--- src/rtl/rv32i_pkg.sv ---
// Shared RV32I datapath types: data width, register address type and the
// register-file write bundle used by the WB stage, the write arbiter and top.
package rv32i_pkg;

    localparam int DPW = 32;
    localparam int ADW = 5;

    typedef logic [ADW-1:0] reg_addr_t;

    typedef struct packed {
        logic             we;
        reg_addr_t        addr;
        logic [DPW-1:0]   data;
    } rf_wr_t;

    typedef enum logic {
        SERVE = 1'b0,
        FORCE = 1'b1
    } arb_state_e;

endpackage

--- src/rtl/rf_wr_arbiter.sv ---
// Register-file write-port arbiter: writeback has priority, debug writes fill free
// slots, and a starvation counter forces a one-cycle pipeline stall for debug.
module rf_wr_arbiter
    import rv32i_pkg::*;
#(
    parameter int DPW      = rv32i_pkg::DPW,
    parameter int ADW      = 5,
    parameter int MAX_WAIT = 4,
    parameter int CNTW     = 16
) (
    input  logic            clk,
    input  logic            arst_ni,
    input  logic            wb_we_i,
    input  logic [ADW-1:0]  wb_addr_i,
    input  logic [DPW-1:0]  wb_data_i,
    input  logic            dbg_valid_i,
    input  logic [ADW-1:0]  dbg_addr_i,
    input  logic [DPW-1:0]  dbg_data_i,
    output logic            dbg_ready_o,
    output logic            stall_o,
    output logic            rf_we_o,
    output logic [ADW-1:0]  rf_addr_o,
    output logic [DPW-1:0]  rf_wd_o,
    output logic [CNTW-1:0] stall_cnt_o
);

    localparam int WW = (MAX_WAIT > 1) ? $clog2(MAX_WAIT) : 1;
    localparam logic [WW-1:0] WAIT_LAST = WW'(MAX_WAIT - 1);

    function automatic logic [CNTW-1:0] sat_inc(input logic [CNTW-1:0] v);
        return (v == {CNTW{1'b1}}) ? v : v + 1'b1;
    endfunction

    arb_state_e     state_q, state_nxt;
    logic [WW-1:0]  wait_q;
    logic           wb_act;
    logic           dbg_hs;
    logic           dbg_blocked;
    logic           wait_done;

    // A WB write to x0 is not a real write, so that slot is free for debug.
    assign wb_act      = wb_we_i & (wb_addr_i != '0);
    assign dbg_ready_o = dbg_valid_i & (stall_o | ~wb_act);
    assign dbg_hs      = dbg_ready_o;
    assign dbg_blocked = dbg_valid_i & ~dbg_ready_o;
    assign wait_done   = (wait_q == WAIT_LAST);
    assign stall_o     = (state_q == FORCE);

    always_ff @(posedge clk or negedge arst_ni) begin
        if (!arst_ni) state_q <= SERVE;
        else          state_q <= state_nxt;
    end

    // While stalled, dbg_ready_o follows dbg_valid_i, so FORCE can never repeat.
    always_comb begin
        state_nxt = state_q;
        case (state_q)
            SERVE:   if (dbg_blocked && wait_done) state_nxt = FORCE;
            FORCE:   state_nxt = SERVE;
            default: state_nxt = SERVE;
        endcase
    end

    always_ff @(posedge clk or negedge arst_ni) begin
        if (!arst_ni) begin
            wait_q <= '0;
        end else if (dbg_hs || !dbg_valid_i || wait_done) begin
            wait_q <= '0;
        end else begin
            wait_q <= wait_q + 1'b1;
        end
    end

    always_ff @(posedge clk or negedge arst_ni) begin
        if (!arst_ni) begin
            stall_cnt_o <= '0;
        end else if (state_q == SERVE && state_nxt == FORCE) begin
            stall_cnt_o <= sat_inc(stall_cnt_o);
        end
    end

    // WB inputs are ignored while stalled; the frozen pipeline re-presents them next cycle.
    always_ff @(posedge clk or negedge arst_ni) begin
        if (!arst_ni) begin
            rf_we_o   <= 1'b0;
            rf_addr_o <= '0;
            rf_wd_o   <= '0;
        end else if (dbg_hs) begin
            rf_we_o   <= (dbg_addr_i != '0);
            rf_addr_o <= dbg_addr_i;
            rf_wd_o   <= dbg_data_i;
        end else if (wb_act && !stall_o) begin
            rf_we_o   <= 1'b1;
            rf_addr_o <= wb_addr_i;
            rf_wd_o   <= wb_data_i;
        end else begin
            rf_we_o   <= 1'b0;
        end
    end

endmodule

--- config.mk ---
export PLATFORM = asap7
export DESIGN_NAME = rf_wr_arbiter
export DESIGN_NICKNAME = d
export VERILOG_FILES = /design/src/rtl/rv32i_pkg.sv /design/src/rtl/rf_wr_arbiter.sv
export SDC_FILE = /design/constraint.sdc
export NUM_CORES = 1
export LEC_CHECK = 0
export BUFFER_PORTS_ARGS = -buffer_cell BUFx2_ASAP7_75t_R
export CAP_MARGIN = 20
export CORE_MARGIN = 0.75
export CORE_UTILIZATION = 55
export CORNER = TC
export CTS_CLUSTER_SIZE = 28
export DETAILED_ROUTE_END_ITERATION = 10
export PLACE_DENSITY_LB_ADDON = 0.15
export REMOVE_ABC_BUFFERS = 1
export SYNTH_ARGS = -nofsm -noshare
export SYNTH_HDL_FRONTEND = slang
export SYNTH_SLANG_ARGS = --single-unit
--- constraint.sdc ---
# times in ps, capacitances in fF
create_clock -name clk -period 473 [get_ports clk]
set_input_delay 23.65 -clock clk [delete_from_list [all_inputs] [get_ports clk]]
set_output_delay 23.65 -clock clk [all_outputs]
set_load 1 [all_outputs]
==> flow_summary_export.csv, run 1 <==
group,metric,value,unit
finish,share_of_cells_above_drive_strength_1,52.4,%
synthesis,syn-cell-area,44.8,sq um
synthesis,synth_xor_xnor_area_share,4.94,%
sta,tns,0,ps
sta,rsz0062_at_grt,"false",
placed_design,placed_area,57.3,sq um
cts,clock_latency,60,ps
sta,finalHoldWorstSlack,-3.32,ps
die,design.portCount,134,
finish,antenna_diodes,0,
global_route,first_global_vias,3972,
synthesis,yosysUniqueCellTypes,30,
finish,fillCellCount,356,
placed_design,place_worst_setup_slack,123,ps
placed_design,io_buffers,133,
cts,numCtsBuffers,9,
power_and_ir_drop,powerDensity,4980,nW/um^2
sta,tightest_slew,271,ps
worst_setup_path,setup_crit_end_kind,"output pin",
die,initial_core_util,55.8,%
sta,final.setup_skew,4.65,ps
cts,htree_levels,3,
synthesis,combinational_family_with_the_most_area_after_synthesis,"compound AO/OA/AOI/OAI gates",
cts,postCtsHoldBufs,95,
synthesis,yosys.area.top_type,"DFFASRHQNx1",
route,vias_per_cell,6.25,
worst_setup_path,reg2reg_depth,5,
route,routed_wirelength,1150,microns
power_and_ir_drop,total_power,0.332,mW
sta,maxSlewViolCount,0,
synthesis,fraction_of_registers_with_async_set_or_reset_after_synthesis,100,%
placed_design,finalWeightedCongestion,0.525,
die,placement_rows,33,
synthesis,netlist_instances,304,
sta,max_clock_freq,2470,MHz
worst_setup_path,data_arrival_at_the_endpoint_of_the_critical_path,380,ps
finish,seq_area,21.6,sq um
route,drt-pass1-iter-count,5,
sta,fin_crit_sh,85.4,%
global_route,global_route.usage.total,12.6,%
synthesis,synthDominantCellAreaShare,48.2,%
route,antenna_left,0,
global_route,grt_max_degree,58,
die,dieArea,111,sq um
status,violations,"negative hold slack",
cts,cts.reportedPaths.clkPinSlew,32,ps
route,post-route-drc-count,0,
placed_design,place_hpwl,719,microns
worst_setup_path,r2r_slack,97,ps
finish,multi_input_comb_area,18.8,sq um
power_and_ir_drop,power_leakage,47.7,nW
worst_setup_path,required,449,ps
sta,layout_setup_ws,68.9,ps
cts,post-cts-setup-buffers,0,
power_and_ir_drop,ir_drop,1430,uV
synthesis,ys_seq_area_share,48.2,%
global_route,grt_overflow,0,
cts,clock_tree.buffer_depth,2,
finish,final_net_count,668,
die,die_h,10.5,microns
synthesis,synth_ff_type,"DFFASRHQNx1",
global_route,grt_pass1_wl,1790,microns
worst_setup_path,reg2reg_from,"stall_o",
cts,ctsRootBufferMaster,"BUFx2",
sta,relSlewSlack,15.2,%
worst_setup_path,critical_path.reg2reg.endpoint,"rf_wd_o[19]",
worst_setup_path,critical_path_class,"reg2out",
synthesis,synth_warnings,1,
cts,tritoncts_num_sinks,57,
worst_setup_path,cp-start-kind,"flip-flop",
synthesis,synth-compound-area-share,21.2,%
worst_hold_path,worst_hold_path_type,"in2async",
route,drt_iter0_markers,247,
worst_setup_path,worstPathMaxFanout,35,
finish,layout.cell_area.non_filler,66.6,sq um
sta,final_hold_viol_count,1,
finish,leading_cell_type_in_the_layout_fill_and_taps_excluded,"BUFx2",
sta,finalWorstPathRequiredPeriod,404,ps
placed_design,placed_cells,540,
die,die_w,10.5,microns
synthesis,synth_adder_area_share,0,%
cts,tritoncts,"built",
flow_run,drv.max_cap_violation_count,0,
status,outcome,"complete, but fails checks",
synthesis,synth.avg_cell_area,0.147,sq um
synthesis,post_synth_main_area_contributors,"DFFASRHQNx1 (48%), AO221x1 (10%), OA21x2 (7.3%), NOR2x1 (7.0%), INVx1 (5.6%)",
finish,syn_to_final_growth,48.6,%
route,avgRoutedWirePerCell,1.74,microns
die,placeableCoreArea,80.4,sq um
finish,final_cell_mix,"BUFx2 (247), INVx1 (57), DFFASRHQNx1 (57), TIEHIx1 (57), NOR2x1 (36)",
finish,stdcell_count,661,
route,total_via_count_after_detailed_routing,4133,
cts,postCtsResizedCells,0,
synthesis,synth_simple_gate_area_share,15.8,%
synthesis,ys_ff_latch,57,
sta,report.final.setup_viol,0,
## logic make-up after synthesis
group           count (synthesis)
compound gates                 79
xor+xnor                       13
buf+inv                        80
flops                          57
other cells                     1
simple gates                   74
## how the worst max path moves through the flow
stage	startpoint	to	cells past startpoint
2_1_floorplan	wb_addr_i[4]	rf_wd_o[0]	4
3_3_place_gp	stall_o	rf_wd_o[7]	4
3_5_place_dp	stall_o	rf_wd_o[12]	4
4_1_cts	stall_o	dbg_ready_o	4
5_1_grt	stall_o	dbg_ready_o	4
6_report	stall_o	dbg_ready_o	4
## through the flow
stage | util, % | hold slack (ps)
after floorplan | - | 2.49
after global placement | 71.4 | 48.4
after detailed placement | 71.4 | 48.8
after CTS | 82.0 | 0.222
after global routing | 82.9 | 0.0916
final | 82.9 | -3.32
## synthesized netlist by cell type (all sizes together) (5+ instances only)
| master | count |
|---|---|
| AND2 | 5 |
| AND3 | 7 |
| AND4 | 7 |
| AO21 | 6 |
| AO221 | 32 |
| BUF | 22 |
| DFFASRHQN | 57 |
| INV | 58 |
| NAND2 | 5 |
| NOR2 | 36 |
| OA21 | 32 |
| XNOR2 | 12 |
## worst max-delay path: stages (launching register included)
cell	delay (ps)
DFFASRHQNx1	73
AND2x2	68
NAND2x1	110
AND2x2	44
BUFx2	20
## metal layers
layer  vias up  share of wire (%)  wire [microns]  track usage [%]
M2        2110                 29             333             26.8
M7           -                  0               0                0
M5           0                5.6              64             5.21
M4          86                 14             158             3.64
M3         408                 51             590             26.0
M1        1529                  -               -                -
M6           0                  0               0                0
## layout make-up
| type | instances | area share [%] |
|---|---|---|
| multi-input cells | 166 | 28.2 |
| repair buffers | 241 | 26.4 |
| clock inverters | 3 | 0.350 |
| well taps | 66 | 2.89 |
| inverters | 58 | 3.83 |
| tie cells | 57 | 3.74 |
| flip-flops and latches | 57 | 32.4 |
| clock buffers | 13 | 2.12 |
## report_power, final
group	switching, mW	leakage (nW)	total, mW	internal (mW)
Clock	0.0541	1.96	0.107	0.0533
Sequential	0.00778	10.6	0.135	0.128
Combinational	0.0390	35.1	0.0893	0.0503
## state kept, by name (all words and copies together), names as in the netlist
signal,count
rf_addr_o,5
wait_q,2
stall_o,1
stall_cnt_o,16
rf_we_o,1
rf_wd_o,32
(Power assumes the default switching activity.)
==> run 2, diff against run 1 <==
--- a/config.mk
+++ b/config.mk
@@ -8,7 +8,7 @@
 export BUFFER_PORTS_ARGS = -buffer_cell BUFx2_ASAP7_75t_R
 export CAP_MARGIN = 20
 export CORE_MARGIN = 0.75
-export CORE_UTILIZATION = 55
+export CORE_UTILIZATION = 50
 export CORNER = TC
 export CTS_CLUSTER_SIZE = 28
 export DETAILED_ROUTE_END_ITERATION = 10
==> flow_summary_export.csv, run 2 (same netlist as run 1, synthesis figures left out) <==
group,metric,value,unit
status,outcome,"completed",
power_and_ir_drop,power_leakage,47.7,nW
sta,fin_crit_sh,78.0,%
power_and_ir_drop,total_power,0.338,mW
power_and_ir_drop,power.switching_fraction,28.6,%
finish,seq_area,21.6,sq um
sta,relSlewSlack,20.6,%
cts,postCtsResizedCells,0,
worst_setup_path,worstPathMaxFanout,35,
global_route,grt_max_degree,58,
route,vias_per_cell,6.15,
sta,tightest_slew,254,ps
finish,fillCellCount,453,
sta,final.setup_skew,5.77,ps
sta,rsz0062_at_grt,"false",
placed_design,finalWeightedCongestion,0.537,
placed_design,placed_area,57.5,sq um
power_and_ir_drop,ir_drop,1630,uV
finish,multi_input_comb_area,18.8,sq um
route,post-route-drc-count,0,
worst_setup_path,required,449,ps
worst_setup_path,data_arrival_at_the_endpoint_of_the_critical_path,345,ps
sta,max_clock_freq,2710,MHz
cts,ctsRootBufferMaster,"BUFx2",
finish,largest-register,"rf_wd_o",
cts,clock_tree.buffer_depth,2,
cts,clock_latency,61,ps
power_and_ir_drop,clock_power_share,33.7,%
power_and_ir_drop,share_comb_of_total_power,26.2,%
route,avgRoutedWirePerCell,1.71,microns
placed_design,place_hpwl,697,microns
placed_design,place_worst_setup_slack,154,ps
worst_setup_path,cp-start-kind,"flip-flop",
cts,tritoncts,"built",
die,placement_rows,34,
sta,maxSlewViolCount,0,
finish,stdcell_count,660,
die,die_h,11.0,microns
placed_design,placed_cells,543,
sta,layout_setup_ws,104,ps
finish,final_net_count,666,
sta,report.final.setup_viol,0,
finish,final_cell_mix,"BUFx2 (245), INVx1 (57), DFFASRHQNx1 (57), TIEHIx1 (57), NOR2x1 (36)",
die,dieArea,120,sq um
global_route,global_route.usage.total,11.0,%
route,routed_wirelength,1130,microns
die,die_w,11.0,microns
route,drt-pass1-iter-count,4,
worst_setup_path,setup_crit_end_kind,"output pin",
global_route,first_global_vias,3833,
finish,number_of_flip_flops_under_the_largest_register_name,32,
power_and_ir_drop,power.internal,0.241,mW
worst_setup_path,critical_path_class,"reg2out",
cts,numCtsBuffers,9,
cts,postCtsHoldBufs,80,
finish,layout.cell_area.non_filler,66.6,sq um
power_and_ir_drop,seq_power_share,40.1,%
route,drt_iter0_markers,170,
route,total_via_count_after_detailed_routing,4062,
finish,final_core_util,76.8,%
sta,tns,0,ps
finish,leading_cell_type_in_the_layout_fill_and_taps_excluded,"BUFx2",
cts,tritoncts_num_sinks,57,
placed_design,io_buffers,133,
finish,antenna_diodes,0,
power_and_ir_drop,powerDensity,5070,nW/um^2
route,antenna_left,0,
die,design.portCount,134,
sta,final_hold_viol_count,0,
sta,finalWorstPathRequiredPeriod,369,ps
global_route,grt_pass1_wl,1740,microns
die,placeableCoreArea,86.8,sq um
power_and_ir_drop,power.net_switching,0.0966,mW
sta,finalHoldWorstSlack,3.53,ps
finish,syn_to_final_growth,48.6,%
finish,share_of_cells_above_drive_strength_1,52.2,%
die,initial_core_util,51.7,%
global_route,grt_overflow,0,
cts,post-cts-setup-buffers,0,
finish,largest_registers,"rf_wd_o x32, stall_cnt_o x16, rf_addr_o x5",
worst_hold_path,worst_hold_path_type,"in2reg",
flow_run,drv.max_cap_violation_count,0,
cts,htree_levels,3,
cts,cts.reportedPaths.clkPinSlew,29,ps
## run 2: cell type report
| class | instances | share of cell area [%] |
|---|---|---|
| tie | 57 | 3.74 |
| inverter | 58 | 3.83 |
| timing repair buffer | 239 | 26.2 |
| sequential | 57 | 32.4 |
| tap | 68 | 2.98 |
| multi-input combinational | 166 | 28.2 |
| clock buffer | 15 | 2.58 |
## run 2: power by group through the flow
stage / registers (mW) / clock network (mW) / logic, mW
final: 0.135 / 0.114 / 0.0884
after global routing: 0.136 / 0.119 / 0.0929
after CTS: 0.135 / 0.114 / 0.0837
after detailed placement: 0.139 / 0 / 0.0703
after global placement: 0.139 / 0 / 0.0702
after floorplan: 0.138 / 0 / 0.0383
## run 2: per-layer routing
| metal | GRT usage, % | up-vias | wire length (microns) |
|---|---|---|---|
| M1 | - | 1527 | - |
| M2 | 23.7 | 2086 | 356 |
| M3 | 21.6 | 366 | 555 |
| M4 | 3.37 | 83 | 149 |
| M5 | 5.33 | 0 | 67 |
| M6 | 0 | 0 | 0 |
| M7 | 0 | - | 0 |
## run 2: path summary, 6_finish.rpt
path | start | endpoint | slack (ps) | depth (start not counted)
max | stall_o | dbg_ready_o | 104 | 5
min | dbg_data_i[3] | rf_wd_o[3] | 4 | 3
max reg2reg | stall_o | stall_cnt_o[14] | 144 | 4
min reg2reg | stall_cnt_o[15] | stall_cnt_o[15] | 58 | 1
max in group asynchronous | arst_ni | stall_cnt_o[14] | 410 | 1
min in group asynchronous | arst_ni | rf_wd_o[25] | 4 | 1
## run 2: worst max-delay path, stage by stage (launching register included)
cell and delay (ps):
DFFASRHQNx1 72, AND2x2 66, NAND2x1 37, BUFx3 46
AND2x2 32, BUFx2 20
==> run 3, diff against run 2 <==
--- a/config.mk
+++ b/config.mk
@@ -8,7 +8,7 @@
 export BUFFER_PORTS_ARGS = -buffer_cell BUFx2_ASAP7_75t_R
 export CAP_MARGIN = 20
 export CORE_MARGIN = 0.75
-export CORE_UTILIZATION = 50
+export CORE_UTILIZATION = 46
 export CORNER = TC
 export CTS_CLUSTER_SIZE = 28
 export DETAILED_ROUTE_END_ITERATION = 10
==> constraint.sdc (replaced) <==
# times in ps, capacitances in fF
create_clock -name clk -period 310 [get_ports clk]
set_input_delay 15.5 -clock clk [delete_from_list [all_inputs] [get_ports clk]]
set_output_delay 15.5 -clock clk [all_outputs]
set_load 1 [all_outputs]
==> flow_summary_export.csv, run 3 (same netlist as run 1, synthesis figures left out) <==
group,metric,value,unit
power_and_ir_drop,total_power,0.522,mW
finish,largest-register,"rf_wd_o",
route,total_via_count_after_detailed_routing,4181,
die,design.portCount,134,
sta,fin_crit_sh,94.1,%
finish,antenna_diodes,0,
finish,seq_area,21.6,sq um
die,dieArea,129,sq um
status,violations,"negative hold slack",
die,placement_rows,36,
status,outcome,"complete, but fails checks",
sta,final.setup_skew,5.43,ps
sta,final_hold_viol_count,5,
cts,ctsRootBufferMaster,"BUFx2",
worst_setup_path,critical_path_class,"reg2out",
die,initial_core_util,46.9,%
finish,share_of_cells_above_drive_strength_1,53.8,%
cts,cts.reportedPaths.clkPinSlew,31,ps
route,routed_wirelength,1130,microns
cts,htree_levels,3,
route,avgRoutedWirePerCell,1.65,microns
placed_design,finalWeightedCongestion,0.555,
route,drt_iter0_markers,180,
sta,tightest_slew,258,ps
finish,leading_cell_type_in_the_layout_fill_and_taps_excluded,"BUFx2",
global_route,grt-busiest-layer,"M2",
global_route,grt_max_degree,58,
worst_setup_path,required,295,ps
cts,clock_tree.buffer_depth,2,
finish,final_net_count,684,
route,drt-pass1-iter-count,6,
global_route,first_global_vias,4127,
global_route,global_route_m4_utilization,3.04,%
global_route,grt_overflow,0,
cts,tritoncts,"built",
die,die_h,11.4,microns
route,post-route-drc-count,0,
sta,maxSlewViolCount,0,
finish,fillCellCount,495,
power_and_ir_drop,powerDensity,7640,nW/um^2
power_and_ir_drop,power_leakage,49.9,nW
placed_design,place_hpwl,750,microns
cts,tritoncts_num_sinks,57,
sta,max_clock_freq,3430,MHz
sta,finalHoldWorstSlack,-1.96,ps
finish,multi_input_comb_area,18.9,sq um
finish,final_cell_mix,"BUFx2 (256), INVx1 (57), DFFASRHQNx1 (57), TIEHIx1 (57), NOR2x1 (36)",
die,placeableCoreArea,95.5,sq um
placed_design,io_buffers,133,
sta,report.final.setup_viol,0,
sta,tns,0,ps
finish,largest_registers,"rf_wd_o x32, stall_cnt_o x16, rf_addr_o x5",
worst_setup_path,setup_crit_end_kind,"output pin",
sta,rsz0062_at_grt,"false",
placed_design,placed_area,58.3,sq um
route,vias_per_cell,6.12,
finish,syn_to_final_growth,52.5,%
power_and_ir_drop,ir_drop,2490,uV
cts,numCtsBuffers,9,
cts,clock_latency,61,ps
sta,finalWorstPathRequiredPeriod,292,ps
global_route,global_route.usage.total,11.0,%
worst_setup_path,cp-start-kind,"flip-flop",
global_route,grt.m3_usage,22.6,%
worst_setup_path,worstPathMaxFanout,18,
sta,relSlewSlack,19.2,%
worst_hold_path,worst_hold_path_type,"in2async",
global_route,grt_pass1_wl,1810,microns
die,die_w,11.4,microns
finish,number_of_flip_flops_under_the_largest_register_name,32,
global_route,grt.m2_usage,23.2,%
route,antenna_left,0,
worst_setup_path,data_arrival_at_the_endpoint_of_the_critical_path,276,ps
finish,layout.cell_area.non_filler,68.4,sq um
flow_run,drv.max_cap_violation_count,0,
## run 3: changes by cell type in the layout (fill, tap and decap cells not counted), sizes merged
cell  before  now
BUF      254  273
## run 3: final timing paths
| check | startpoint | end | slack (ps) | depth (start not counted) |
|---|---|---|---|---|
| worst max-delay path | stall_o | dbg_ready_o | 18 | 5 |
| worst min-delay path | arst_ni | rf_wd_o[24] | -2 | 1 |
| worst max register to register | stall_o | stall_cnt_o[14] | 23 | 4 |
| worst min register to register | stall_cnt_o[15] | stall_cnt_o[15] | 58 | 1 |
| max in group asynchronous | arst_ni | rf_wd_o[7] | 255 | 1 |
| min in group clk | dbg_data_i[18] | rf_wd_o[18] | 7 | 4 |
## run 3: routing by layer
metal | routed length [microns] | part of all wire, %
M4 | 138 | 12
M3 | 546 | 48
M7 | 0 | 0
M2 | 365 | 32
M6 | 0 | 0
M5 | 75 | 6.7
## run 3: final cells by class
| cell class | count | share of cell area [%] |
|---|---|---|
| clock buffers | 16 | 2.58 |
| repair buffers | 257 | 27.8 |
| well taps | 72 | 3.07 |
| inverters | 58 | 3.73 |
| flip-flops and latches | 57 | 31.6 |
| tie cells | 57 | 3.65 |
| multi-input cells | 166 | 27.6 |
## run 3: power breakdown
group          total [mW]  switching [mW]  leakage, nW  internal [mW]
logic               0.142          0.0604         37.2         0.0816
clock network       0.174          0.0772         2.15         0.0967
registers           0.206          0.0111         10.6          0.195
total               0.522           0.149         49.9          0.373
## run 3: timing repair
action                                 CTS  global route
resized for setup                        1             3
setup buffers                            1             0
setup endpoints to repair                1             1
endpoints found under the hold margin   37             0
hold buffers                           112             0
## run 3: through the flow
step,setup slack (ps),instances,hold slack [ps],util [%]
after global routing,3.86,683,2.92,71.6
final,18.4,683,-1.96,71.6
after floorplan,-34.6,338,-5.66,-
after detailed placement,30.2,555,40.4,61.0
after global placement,33.3,555,40.2,61.0
after CTS,1.11,684,5.66,71.6
## run 3: worst max-delay path: stages, from the launching register on
cell         delay [ps]
DFFASRHQNx1          65
AND2x2               48
NAND2x2              27
BUFx6f               29
AND2x2               24
BUFx2                18
